File: config.mk
export PLATFORM = asap7
export DESIGN_NAME = io_port_bridge
export DESIGN_NICKNAME = d
export VERILOG_FILES = /design/src/rtl/io_port_bridge.sv
export SDC_FILE = /design/constraint.sdc
export NUM_CORES = 1
export LEC_CHECK = 0
export BUFFER_PORTS_ARGS = -buffer_cell BUFx2_ASAP7_75t_R
export CAP_MARGIN = 5
export CORE_MARGIN = 2
export CORE_UTILIZATION = 42
export CORNER = TC
export CTS_CLUSTER_SIZE = 40
export DETAILED_ROUTE_END_ITERATION = 16
export PLACE_DENSITY = 0.64
export SYNTH_ARGS = -nofsm -noshare
export SYNTH_HDL_FRONTEND = slang
export SYNTH_SLANG_ARGS = --single-unit
File: constraint.sdc
# times in ps, capacitances in fF
create_clock -name clk -period 260 [get_ports clk]
set_input_delay 26 -clock clk [delete_from_list [all_inputs] [get_ports clk]]
set_output_delay 26 -clock clk [all_outputs]
set_load 0.5 [all_outputs]
File: src/rtl/io_port_bridge.sv
// ============================================================================
// Module   : io_port_bridge
// Brief    : Processor I/O bridge with an input FIFO, a registered output port,
//            a data-available interrupt and a sticky overflow flag.
// Revision : 1.0
// ============================================================================
`default_nettype none

module io_port_bridge #(
    parameter int DATA_W = 16,
    parameter int DEPTH  = 4
) (
    input  logic              clk,
    input  logic              rst,
    input  logic [DATA_W-1:0] ext_in_data,
    input  logic              ext_in_valid,
    output logic              ext_in_ready,
    input  logic              in_rd,
    output logic [DATA_W-1:0] inputPort,
    output logic              in_empty,
    input  logic              out_wr,
    input  logic [DATA_W-1:0] out_wdata,
    output logic [DATA_W-1:0] outputPort,
    output logic              out_valid,
    input  logic              irq_en,
    output logic              interrupt,
    input  logic              clr_ovf,
    output logic              overflow
);

    localparam int AW = (DEPTH > 1) ? $clog2(DEPTH) : 1;
    localparam logic [AW:0] c_FULL = (AW+1)'(DEPTH);

    logic [DATA_W-1:0] r_mem [DEPTH];
    logic [AW-1:0]     r_wr_ptr;
    logic [AW-1:0]     r_rd_ptr;
    logic [AW:0]       r_count;
    logic [DATA_W-1:0] r_out_data;
    logic              r_out_valid;
    logic              r_irq;
    logic              r_ovf;

    logic              w_ready;
    logic              w_empty;
    logic              w_push;
    logic              w_pop;

    // Flags come only from registered count, so a pop never frees a slot
    // for a push in the same cycle.
    assign w_ready = (r_count != c_FULL);
    assign w_empty = (r_count == '0);
    assign w_push  = ext_in_valid & w_ready;
    assign w_pop   = in_rd & ~w_empty;

    always_ff @(posedge clk) begin
        if (w_push) begin
            r_mem[r_wr_ptr] <= ext_in_data;
        end
    end

    always_ff @(posedge clk) begin
        if (rst) begin
            r_wr_ptr <= '0;
            r_rd_ptr <= '0;
            r_count  <= '0;
        end else begin
            if (w_push) begin
                r_wr_ptr <= r_wr_ptr + 1'b1;
            end
            if (w_pop) begin
                r_rd_ptr <= r_rd_ptr + 1'b1;
            end
            if (w_push && !w_pop) begin
                r_count <= r_count + 1'b1;
            end else if (w_pop && !w_push) begin
                r_count <= r_count - 1'b1;
            end
        end
    end

    always_ff @(posedge clk) begin
        if (rst) begin
            r_irq <= 1'b0;
            r_ovf <= 1'b0;
        end else begin
            // Pulse only on the empty to non-empty transition.
            r_irq <= irq_en & w_push & w_empty;
            if (clr_ovf) begin
                r_ovf <= 1'b0;
            end else if (ext_in_valid && !w_ready) begin
                r_ovf <= 1'b1;
            end
        end
    end

    always_ff @(posedge clk) begin
        if (rst) begin
            r_out_data  <= '0;
            r_out_valid <= 1'b0;
        end else begin
            r_out_valid <= out_wr;
            if (out_wr) begin
                r_out_data <= out_wdata;
            end
        end
    end

    assign ext_in_ready = w_ready;
    assign in_empty     = w_empty;
    assign inputPort    = w_empty ? '0 : r_mem[r_rd_ptr];
    assign outputPort   = r_out_data;
    assign out_valid    = r_out_valid;
    assign interrupt    = r_irq;
    assign overflow     = r_ovf;

endmodule

`default_nettype wire

# Word level (Yosys, flattened, before mapping)
# Memory sizes are Yosys's and may differ from the RTL's. A register that Yosys moved wholly into a read port is not among the register bits.
# Index checks and enable logic that the tools add are counted.
[word_totals] memories=1 output_inout_bits=37 elab_cells=34 ff_bits=26 in_bits=39 ramBits=64
[classes] n_eq_ne=1 muxes=7 n_reduce_logical=9 n_addsub=4 bitwise=5
[mem_list] memory="r_mem" depth=4 width=16 rd=1 rd_ports_with_merged_regs=1 wr=1 line="34" rtl="logic [DATA_W-1:0] r_mem [DEPTH];"
[op_table] op="16-bit two-way mux" n=1
[op_table] op="3-bit two-way mux" n=2
[op_table] op="2-bit by 1-bit adder with 2-bit output (second input constant)" n=2
[op_table] op="1-bit AND" n=4
[op_table] op="2-bit two-way mux" n=2
[op_table] op="3-bit by 1-bit adder with 3-bit output (second input constant)" n=1
[op_table] op="1-bit logical AND" n=3
[op_table] op="1-bit zero test" n=3
[op_table] op="3-bit zero test" n=1
[op_table] op="3-bit inequality test (second input constant)" n=1
[op_table] op="3-bit by 1-bit subtractor with 3-bit output (second input constant)" n=1
[op_table] op="1-bit two-way mux" n=2
[op_table] op="2-bit nonzero test" n=1
[op_table] op="2-bit OR reduction" n=1
[op_table] op="1-bit NOT" n=1

# Longest topological paths before layout
# Gate-level depths: netlist of run 1.
[logic_depth] word_depth=6 depth_mapped=7 depth_no_buf=6

# Worst setup path after synthesis of run 1
# OpenSTA, ideal clock, no wires.
[synth_timing] path_kind="reg2reg" startpoint="reg r_count[0]" endpoint="reg (tool-made name)" period_less_slack_ps=241.4 setup_time_ps=16.9 stages_incl_launch_ff=7 arrival_time_ps=224.5 t_required_ps=243.1 path_buffers=0 setup_slack_ps=18.6 cell_sequence="DFFHQNx1 AND2x4 NAND2x2 INVx4 OR3x1 XOR2x2 AND2x4"
[synth_lines] element="start, declared" line="37" rtl="logic [AW:0] r_count;"
[synth_lines] element="start signal, assigned" line="74" rtl="r_count <= r_count + 1'b1;"
[synth_lines] element="start signal, assigned" line="76" rtl="r_count <= r_count - 1'b1;"

==> results.py, run 1 <==
metrics = {
    "worst_setup_path": {
        "critPathMaxStageDelay_ps": 67,
        "critPathTopFamily": "flip-flops",
        "r2r-start": "r_count[0]",
        "required_ps": 234,
        "start_kind": "flop",
        "r2r-end": "r_mem[2][11]",
        "slowest_stage": "DFFHQNx2",
        "crit_arrival_ps": 266,
        "cp_max_fo": 8,
        "r2r_setup_slack_ps": 11,
        "cp_num_buf_inv": 3,
        "reg2regPathDepth": 5,
        "worstSetupPathType": "reg2out",
        "crit_top_cell": "BUFx6f",
        "worstPathCellList": "BUFx6f, BUFx6f, NAND2x1, OA211x2, OA21x2, BUFx2",
        "cp-end-kind": "output pin",
    },
    "synth": {
        "yosys_warnings": 1,
        "synth_compound_area_share_pct": 23.5,
        "synthXorXnorAreaFrac_pct": 0.519,
        "ys.flop_type": "DFFHQNx1",
        "synth_cell_type_count": 24,
        "syn_inst": 506,
        "synth_seq_cells": 92,
        "yosysSeqAreaShare_pct": 43.4,
        "synth_adder_area_share_pct": 0,
        "postSynth.asyncResetShare_pct": 0,
        "synth_nets": 545,
        "syn_area_um2": 61.8,
        "synth_comb_area_leader": "compound AO/OA/AOI/OAI gates",
        "syn_area_per_cell_um2": 0.122,
        "synthSimpleGateAreaFrac_pct": 20.6,
    },
    "clocking": {
        "clock_sinks": 92,
        "clkLatencyLatePin_ps": 65,
        "cts_tree": "built",
        "clockBufferDepth": 2,
        "root_buffer": "BUFx4",
        "path_clk_slew_ps": 24,
        "htree_levels": 3,
        "cts_buffers": 9,
    },
    "sta": {
        "finalCritPeriodShare_pct": 112,
        "worst-slew-pin-transition_ps": 142,
        "fin_ws_ps": -31.9,
        "report.final.slew_viol_count": 0,
        "max_clock_freq_ghz": 3.43,
        "hold_viol": 0,
        "holdWs_ps": 3.17,
        "setup_viol": 16,
        "tns_ps": -434,
        "slew_headroom_pct": 55.6,
        "rsz0062_at_grt": "true",
        "period_needed_ps": 292,
        "timing.clock.skew_ps": 4.35,
    },
    "routing": {
        "wl_mm": 1.30,
        "routed-via-count": 4460,
        "postRouteAntennaNets": 0,
        "drt_iter0_markers": 159,
        "drcViolationCount": 0,
        "wl_per_cell_um": 1.85,
        "first_pass_iters": 4,
        "vias_per_cell": 6.34,
    },
    "cells_and_area": {
        "area_growth_pct": 18.7,
        "drive_above_1_share_pct": 40.7,
        "finalInstanceArea_um2": 73.4,
        "register_area_um2": 26.9,
        "multi_input_area_um2": 28.1,
        "fin_cells": 703,
        "num_antenna_cells": 0,
        "fin_util_pct": 51.3,
        "layout_common_cells": "BUFx2 (110), INVx1 (92), DFFHQNx1 (88)",
        "fin_nets": 649,
        "final_common_cell": "BUFx2",
        "nFillCells": 764,
    },
    "power_and_ir_drop": {
        "switching_share_pct": 27.2,
        "power.share.sequential_pct": 53.0,
        "p_int_mw": 0.838,
        "p_clk_share_pct": 21.3,
        "p_leak_nw": 64.0,
        "p_switching_mw": 0.313,
        "p_per_area_mw_per_mm2": 15700,
        "p_comb_share_pct": 25.6,
        "peakVddDrop_mv": 3.72,
        "p_total_mw": 1.15,
    },
    "floorplanning": {
        "dieArea_um2": 260,
        "start_util_pct": 43.2,
        "die_w_um": 16.1,
        "die_h_um": 16.1,
        "boundaryPins": 76,
        "rows": 44,
        "core_um2": 143,
    },
    "place": {
        "io_buffers": 75,
        "place_hpwl_um": 886,
        "placed_area_um2": 67.8,
        "place_ws_ps": 0.798,
        "place_inst": 644,
        "gp_congestion": 0.551,
    },
    "grt": {
        "grt_max_degree": 34,
        "grt_pass1_wl_mm": 1.98,
        "grt_util_all_layers_pct": 5.81,
        "gr-total-overflow": 0,
        "grt_pass1_vias": 4059,
    },
    "worst_hold_path": {
        "hold_start": "ext_in_data[15]",
        "min_path_type": "in2reg",
        "min_to": "r_mem[3][15]",
        "hold_depth": 3,
    },
    "status": {
        "violations": "setup timing",
        "status": "complete, but fails checks",
    },
    "job": {
        "drv_cap": 0,
    },
}
[worst max-delay path by stage]
| stage | from | to | cells past startpoint |
|---|---|---|---|
| 2_1_floorplan | r_count[0] | flop | 6 |
| 3_3_place_gp | r_count[0] | r_mem[1][3] | 4 |
| 3_5_place_dp | r_count[1] | r_mem[1][2] | 4 |
| 4_1_cts | flop | inputPort[14] | 5 |
| 5_1_grt | flop | inputPort[5] | 6 |
| 6_report | flop | inputPort[4] | 6 |
[layer usage]
layer  GRT usage, %  vias to the layer above  routed length [um]  part of all wire, %
M7                0                        -                   0                    0
M6                0                        0                   0                    0
M5             1.95                        0                  42                  3.2
M4             3.46                       48                 136                   10
M3             11.0                      196                 602                   46
M2             12.0                     2361                 520                   40
M1                -                     1855                   -                    -
[synth_stat cells (4+ instances only)]
cell / count / area (um2)
OA211x2: 54 / 6.30
DFFHQNx1: 92 / 26.8
OA21x2: 34 / 3.47
NAND2x2: 4 / 0.583
AND3x1: 39 / 3.41
AO21x1: 49 / 4.29
INVx1: 94 / 4.11
NAND2x1: 66 / 5.77
NOR2x1: 19 / 1.66
BUFx6f: 5 / 0.729
BUFx3: 7 / 0.612
BUFx2: 20 / 1.46
[final cells by class]
cell class              instances  share of cell area (%)
multi-input cells             288                    38.3
inverters                      95                    5.76
flip-flops and latches         92                    36.6
clock buffers                  16                    2.31
well taps                      88                    3.50
repair buffers                124                    13.5
[logic make-up after synthesis]
kind of cell / count (synthesis)
compound gates: 141
simple gates: 141
buf+inv: 130
flops: 92
xor+xnor: 2
[repair_timing]
item                                    in CTS  in global routing
gates cloned                                 0                  6
pin swaps                                    0                  3
endpoints found under the setup margin      17                 47
setup buffers                                3                  2
gates resized for setup                      9                  8
hold buffers                                23                  9
hold endpoints to repair                    69                 10
[power by group through the flow]
stage          sequential, mW  clock [mW]  combinational [mW]
2_1_floorplan           0.624           0               0.233
3_3_place_gp            0.629           0               0.278
3_5_place_dp            0.629           0               0.281
4_1_cts                 0.611       0.249               0.291
5_1_grt                 0.616       0.263               0.314
6_report                0.610       0.246               0.295
[worst register-to-register path: stages, from the launching register on]
cell and delay, ps:
DFFHQNx2 64, BUFx3 27, NAND2x2 15, OA211x2 60, NAND2x2 43, AO21x1 29
[flip-flops by register name (all words and copies together), names as in the netlist, named ones only]
signal / flops
r_mem: 64
r_rd_ptr: 2
out_valid: 1
outputPort: 16
interrupt: 1
r_wr_ptr: 2
r_count: 3
overflow: 1
(Power assumes the default switching activity.)
==> run 2, diff against run 1 <==
Settings changed: BUFFER_PORTS_ARGS -buffer_cell BUFx2_ASAP7_75t_R to unset, DONT_BUFFER_PORTS set to 1, GPL_ROUTABILITY_DRIVEN set to 0, PLACE_DENSITY 0.64 to 0.59.
==> run 2 against run 1 <==
Compared with the run above: the flow still finishes with violations (setup timing); total power rose by 5.6%; clock power rose by 21%; core utilization fell by 0.58 points; wire length rose by 0.23%; clock skew fell by 0.29 ps; clock-buffer cell count fell by 1; cell area fell by 1.1%; maximum frequency rose by 5.3%; first-iteration DRC count fell by 45%; setup slack improved by 15 ps; critical path type unchanged; largest cell class unchanged; largest power group unchanged.
==> results.py, run 2 (synthesized netlist as in run 1, its figures left out) <==
metrics = {
    "cells_and_area": {
        "fin_nets": 628,
        "largest_register_ffs": 64,
        "register_area_um2": 26.9,
        "num_antenna_cells": 0,
        "finalInstanceArea_um2": 72.5,
        "nFillCells": 720,
        "final_common_cell": "INVx1",
        "fin_cells": 682,
        "regMostFlops": "r_mem",
        "drive_above_1_share_pct": 38.9,
        "area_growth_pct": 17.4,
        "layout_common_cells": "INVx1 (93), DFFHQNx1 (88), BUFx2 (87)",
        "multi_input_area_um2": 27.9,
    },
    "floorplanning": {
        "rows": 44,
        "boundaryPins": 76,
        "dieArea_um2": 260,
        "start_util_pct": 43.2,
        "core_um2": 143,
        "die_w_um": 16.1,
        "die_h_um": 16.1,
    },
    "grt": {
        "grt_pass1_vias": 3972,
        "gr-total-overflow": 0,
        "grt_pass1_wl_mm": 2.01,
        "grt_util_all_layers_pct": 5.99,
        "grt_max_degree": 34,
    },
    "worst_setup_path": {
        "crit_arrival_ps": 251,
        "r2r_setup_slack_ps": 11,
        "critPathMaxStageDelay_ps": 63,
        "setup.worst_path.end": "inputPort[13]",
        "cp_num_buf_inv": 2,
        "critPathTopFamily": "flip-flops",
        "reg2regPathDepth": 7,
        "slowest_stage": "DFFHQNx2",
        "start_kind": "flop",
        "cp_max_fo": 8,
        "cp-end-kind": "output pin",
        "r2r-end": "r_wr_ptr[1]",
        "worstSetupPathType": "reg2out",
        "cp_num_cells": 5,
        "required_ps": 234,
        "worstPathCellList": "BUFx6f, BUFx3, NAND2x1, OA211x2, OA21x2",
        "r2r-start": "r_count[0]",
    },
    "power_and_ir_drop": {
        "p_comb_share_pct": 25.4,
        "power.share.sequential_pct": 50.2,
        "switching_share_pct": 26.4,
        "p_int_mw": 0.895,
        "p_per_area_mw_per_mm2": 16800,
        "peakVddDrop_mv": 3.79,
        "p_switching_mw": 0.321,
        "p_leak_nw": 63.7,
        "p_clk_share_pct": 24.4,
    },
    "sta": {
        "report.final.slew_viol_count": 0,
        "period_needed_ps": 277,
        "max_clock_freq_ghz": 3.61,
        "timing.clock.skew_ps": 4.06,
        "finalCritPeriodShare_pct": 107,
        "setup_viol": 16,
        "hold_viol": 0,
        "rsz0062_at_grt": "true",
        "slew_headroom_pct": 57.1,
        "fin_ws_ps": -17.1,
        "worst-slew-pin-transition_ps": 137,
    },
    "routing": {
        "drt_iter0_markers": 88,
        "routed-via-count": 4492,
        "first_pass_iters": 4,
        "postRouteAntennaNets": 0,
        "wl_per_cell_um": 1.91,
        "drcViolationCount": 0,
        "vias_per_cell": 6.59,
        "wl_mm": 1.30,
    },
    "clocking": {
        "path_clk_slew_ps": 28,
        "clockBufferDepth": 2,
        "cts_tree": "built",
        "clkLatencyLatePin_ps": 65,
        "cts_buffers": 9,
        "clock_sinks": 92,
        "htree_levels": 3,
        "root_buffer": "BUFx4",
    },
    "status": {
        "violations": "setup timing",
        "status": "complete, but fails checks",
    },
    "worst_hold_path": {
        "min_path_type": "in2reg",
        "hold_depth": 3,
    },
    "job": {
        "drv_cap": 0,
    },
    "place": {
        "place_hpwl_um": 846,
        "placed_area_um2": 62.7,
        "place_inst": 572,
        "io_buffers": 0,
    },
}
-- run 2: cell count changes in the layout (fill, tap and decap cells not counted), moves of 2 or more --
| cell | before | now |
|---|---|---|
| BUFx10 | 1 | 3 |
| BUFx3 | 9 | 13 |
| BUFx2 | 110 | 87 |
| BUFx12f | 1 | 3 |
| NAND2x1 | 67 | 64 |
| BUFx6f | 7 | 3 |
-- run 2: metal layers --
| metal | vias to the layer above | wire, um | track usage (%) |
|---|---|---|---|
| M1 | 1808 | - | - |
| M2 | 2365 | 543 | 13.5 |
| M3 | 261 | 573 | 10.9 |
| M4 | 56 | 138 | 2.86 |
| M5 | 2 | 48 | 2.18 |
| M6 | 0 | 0 | 0 |
| M7 | - | 0 | 0 |
-- run 2: how the worst min path moves through the flow --
stage / from / endpoint / slack [ps]
after CTS: ext_in_data[15] / r_mem[0][15] / 0.2
after global routing: ext_in_data[1] / r_mem[0][1] / 0.03
after floorplan: rst / r_wr_ptr[1] / 21
after detailed placement: rst / r_wr_ptr[1] / 22
final: ext_in_data[14] / r_mem[0][14] / 4
after global placement: rst / r_wr_ptr[1] / 22
-- run 2: repair_timing --
action / CTS / global route
hold buffers: 81 / 4
setup buffers: 6 / 1
endpoints found under the setup margin: 16 / 21
cloned: 1 / 2
endpoints found under the hold margin: 89 / 4
pin swaps: 2 / 7
gates resized for setup: 9 / 4
-- run 2: power by group through the flow --
stage	logic [mW]	clock network, mW	registers [mW]
6_report	0.309	0.297	0.610
5_1_grt	0.327	0.313	0.615
4_1_cts	0.306	0.301	0.610
3_5_place_dp	0.249	0	0.628
3_3_place_gp	0.247	0	0.628
2_1_floorplan	0.233	0	0.624
-- run 2: stage by stage --
stage | power (mW) | utilization, % | hold slack [ps] | setup TNS (ps) | setup WS, ps
2_1_floorplan | 0.857 | - | 20.7 | 0 | 18.6
3_3_place_gp | 0.875 | 43.8 | 22.0 | 0 | 13.4
3_5_place_dp | 0.877 | 43.8 | 22.0 | 0 | 8.68
4_1_cts | 1.22 | 50.1 | 0.176 | -255 | -19.0
5_1_grt | 1.25 | 50.7 | 0.0295 | -384 | -25.9
6_report | 1.22 | 50.7 | 3.55 | -226 | -17.1
-- run 2: worst min-delay path, stage by stage --
cell	delay [ps]
BUFx2	15
BUFx2	21
OA21x2	24
-- run 2: cell type report --
cell class / count / share of cell area (%)
Clock inverter: 1 / 0.101
Sequential cell: 92 / 37.1
Timing Repair Buffer: 106 / 12.1
Multi-Input combinational cell: 285 / 38.5
Inverter: 95 / 5.81
Clock buffer: 15 / 2.91
Tap cell: 88 / 3.54
==> run 3, diff against run 2 <==
Settings changed: PLACE_DENSITY 0.59 to unset, PLACE_DENSITY_LB_ADDON set to 0.05.
==> run 3 against run 2 <==
Compared with the run above: the flow still finishes with violations (setup timing); first-iteration DRC count rose by 69%; combinational power barely moved; maximum frequency fell by 0.68%; sequential cell count did not move; global-route usage rose by 0.079 points; hold slack got worse by 0.34 ps; largest power group unchanged.
==> results.py, run 3 (synthesized netlist as in run 1, its figures left out) <==
metrics = {
    "status": {
        "status": "complete, but fails checks",
        "violations": "setup timing",
    },
    "sta": {
        "report.final.slew_viol_count": 0,
        "slew_headroom_pct": 55.1,
        "rsz0062_at_grt": "true",
        "setup_viol": 16,
        "timing.clock.skew_ps": 3.74,
        "max_clock_freq_ghz": 3.58,
        "worst-slew-pin-transition_ps": 144,
        "period_needed_ps": 279,
        "fin_ws_ps": -19.0,
        "finalCritPeriodShare_pct": 107,
        "hold_viol": 0,
    },
    "routing": {
        "wl_m2_um": 567,
        "m4_wirelength_um": 137,
        "wl_m3_um": 608,
        "vias_per_cell": 6.53,
        "postRouteAntennaNets": 0,
        "drcViolationCount": 0,
        "first_pass_iters": 2,
        "wl_mm": 1.36,
        "wl_per_cell_um": 2.01,
        "drt_iter0_markers": 149,
        "routed-via-count": 4435,
    },
    "worst_setup_path": {
        "crit_arrival_ps": 253,
        "cp-end-kind": "output pin",
        "cp_max_fo": 16,
        "required_ps": 234,
        "worstSetupPathType": "reg2out",
        "start_kind": "flop",
    },
    "clocking": {
        "cts_buffers": 9,
        "cts_tree": "built",
        "clkLatencyLatePin_ps": 65,
        "path_clk_slew_ps": 28,
        "clock_sinks": 92,
        "htree_levels": 3,
        "clockBufferDepth": 2,
        "root_buffer": "BUFx4",
    },
    "job": {
        "drv_cap": 0,
    },
    "grt": {
        "grt_util_all_layers_pct": 6.07,
        "grt_pass1_vias": 3998,
        "grt_pass1_wl_mm": 2.02,
        "grt_max_degree": 65,
        "gr-total-overflow": 0,
    },
    "floorplanning": {
        "rows": 44,
        "boundaryPins": 76,
        "dieArea_um2": 260,
        "start_util_pct": 43.2,
        "die_h_um": 16.1,
        "die_w_um": 16.1,
        "core_um2": 143,
    },
    "place": {
        "place_inst": 570,
        "placed_area_um2": 62.5,
        "io_buffers": 0,
        "place_hpwl_um": 836,
    },
    "cells_and_area": {
        "largest_register_ffs": 64,
        "drive_above_1_share_pct": 38.1,
        "final_common_cell": "INVx1",
        "fin_nets": 625,
        "area_growth_pct": 16.3,
        "nFillCells": 769,
        "fin_cells": 679,
        "layout_common_cells": "INVx1 (93), DFFHQNx1 (89), BUFx2 (89)",
        "finalInstanceArea_um2": 71.9,
        "regMostFlops": "r_mem",
        "num_antenna_cells": 0,
    },
    "power_and_ir_drop": {
        "p_leak_nw": 62.5,
        "peakVddDrop_mv": 3.80,
        "p_per_area_mw_per_mm2": 16600,
    },
    "worst_hold_path": {
        "min_path_type": "in2reg",
    },
}
## run 3: worst paths after layout
| path | endpoint | cells past startpoint | slack, ps | start |
|---|---|---|---|---|
| setup / recovery | inputPort[13] | 4 | -19 | flop |
| hold / removal | r_mem[0][0] | 3 | 3 | ext_in_data[0] |
| setup reg to reg | r_mem[3][5] | 7 | 15 | r_count[0] |
| hold reg to reg | r_mem[2][12] | 2 | 65 | r_mem[2][12] |
## run 3: layer usage
layer / vias to the layer above / global-route usage [%] / share of wire, %
M1: 1801 / - / -
M2: 2385 / 13.3 / 42
M3: 201 / 11.2 / 45
M4: 48 / 2.99 / 10
M5: 0 / 2.24 / 3.7
M6: 0 / 0 / 0
M7: - / 0 / 0
## run 3: worst max-delay path, cell delays in order, from the launching register on
cell,delay (ps)
DFFHQNx2,75
BUFx10,37
NAND2x1,10
OA211x2,35
OA21x2,28
## run 3: metrics by stage
stage | setup TNS (ps) | util [%] | hold WS (ps) | power [mW] | setup slack, ps
finish | -263 | 50.3 | 3.20 | 1.19 | -19.0
global placement | 0 | 43.7 | 23.1 | 0.874 | 9.97
floorplan | 0 | - | 20.7 | 0.857 | 18.6
CTS | -221 | 49.5 | 1.18 | 1.20 | -14.6
detailed placement | 0 | 43.7 | 22.8 | 0.876 | 4.77
global route | -419 | 50.3 | 0.321 | 1.23 | -29.1
## run 3: layout make-up
| cell class | instances | area [um2] | share of cell area [%] |
|---|---|---|---|
| flip-flops and latches | 92 | 26.9 | 37.4 |
| inverters | 95 | 4.21 | 5.86 |
| clock buffers | 16 | 1.97 | 2.74 |
| repair buffers | 104 | 8.65 | 12.0 |
| multi-input cells | 284 | 27.6 | 38.4 |
| well taps | 88 | 2.57 | 3.57 |
## run 3: what timing repair did
| action | CTS | global route |
|---|---|---|
| resized for setup | 6 | 2 |
| hold buffers | 81 | 4 |
| endpoints found under the setup margin | 16 | 32 |
| gates cloned | 0 | 2 |
| pin swaps | 0 | 2 |
| endpoints found under the hold margin | 89 | 4 |
| setup buffers | 3 | 3 |
## run 3: where the power goes
part           switching, mW  internal (mW)  leakage [nW]
clock network          0.138          0.139          2.51
logic                  0.129          0.178          38.9
registers             0.0507          0.558          21.1
total                  0.318          0.875          62.5
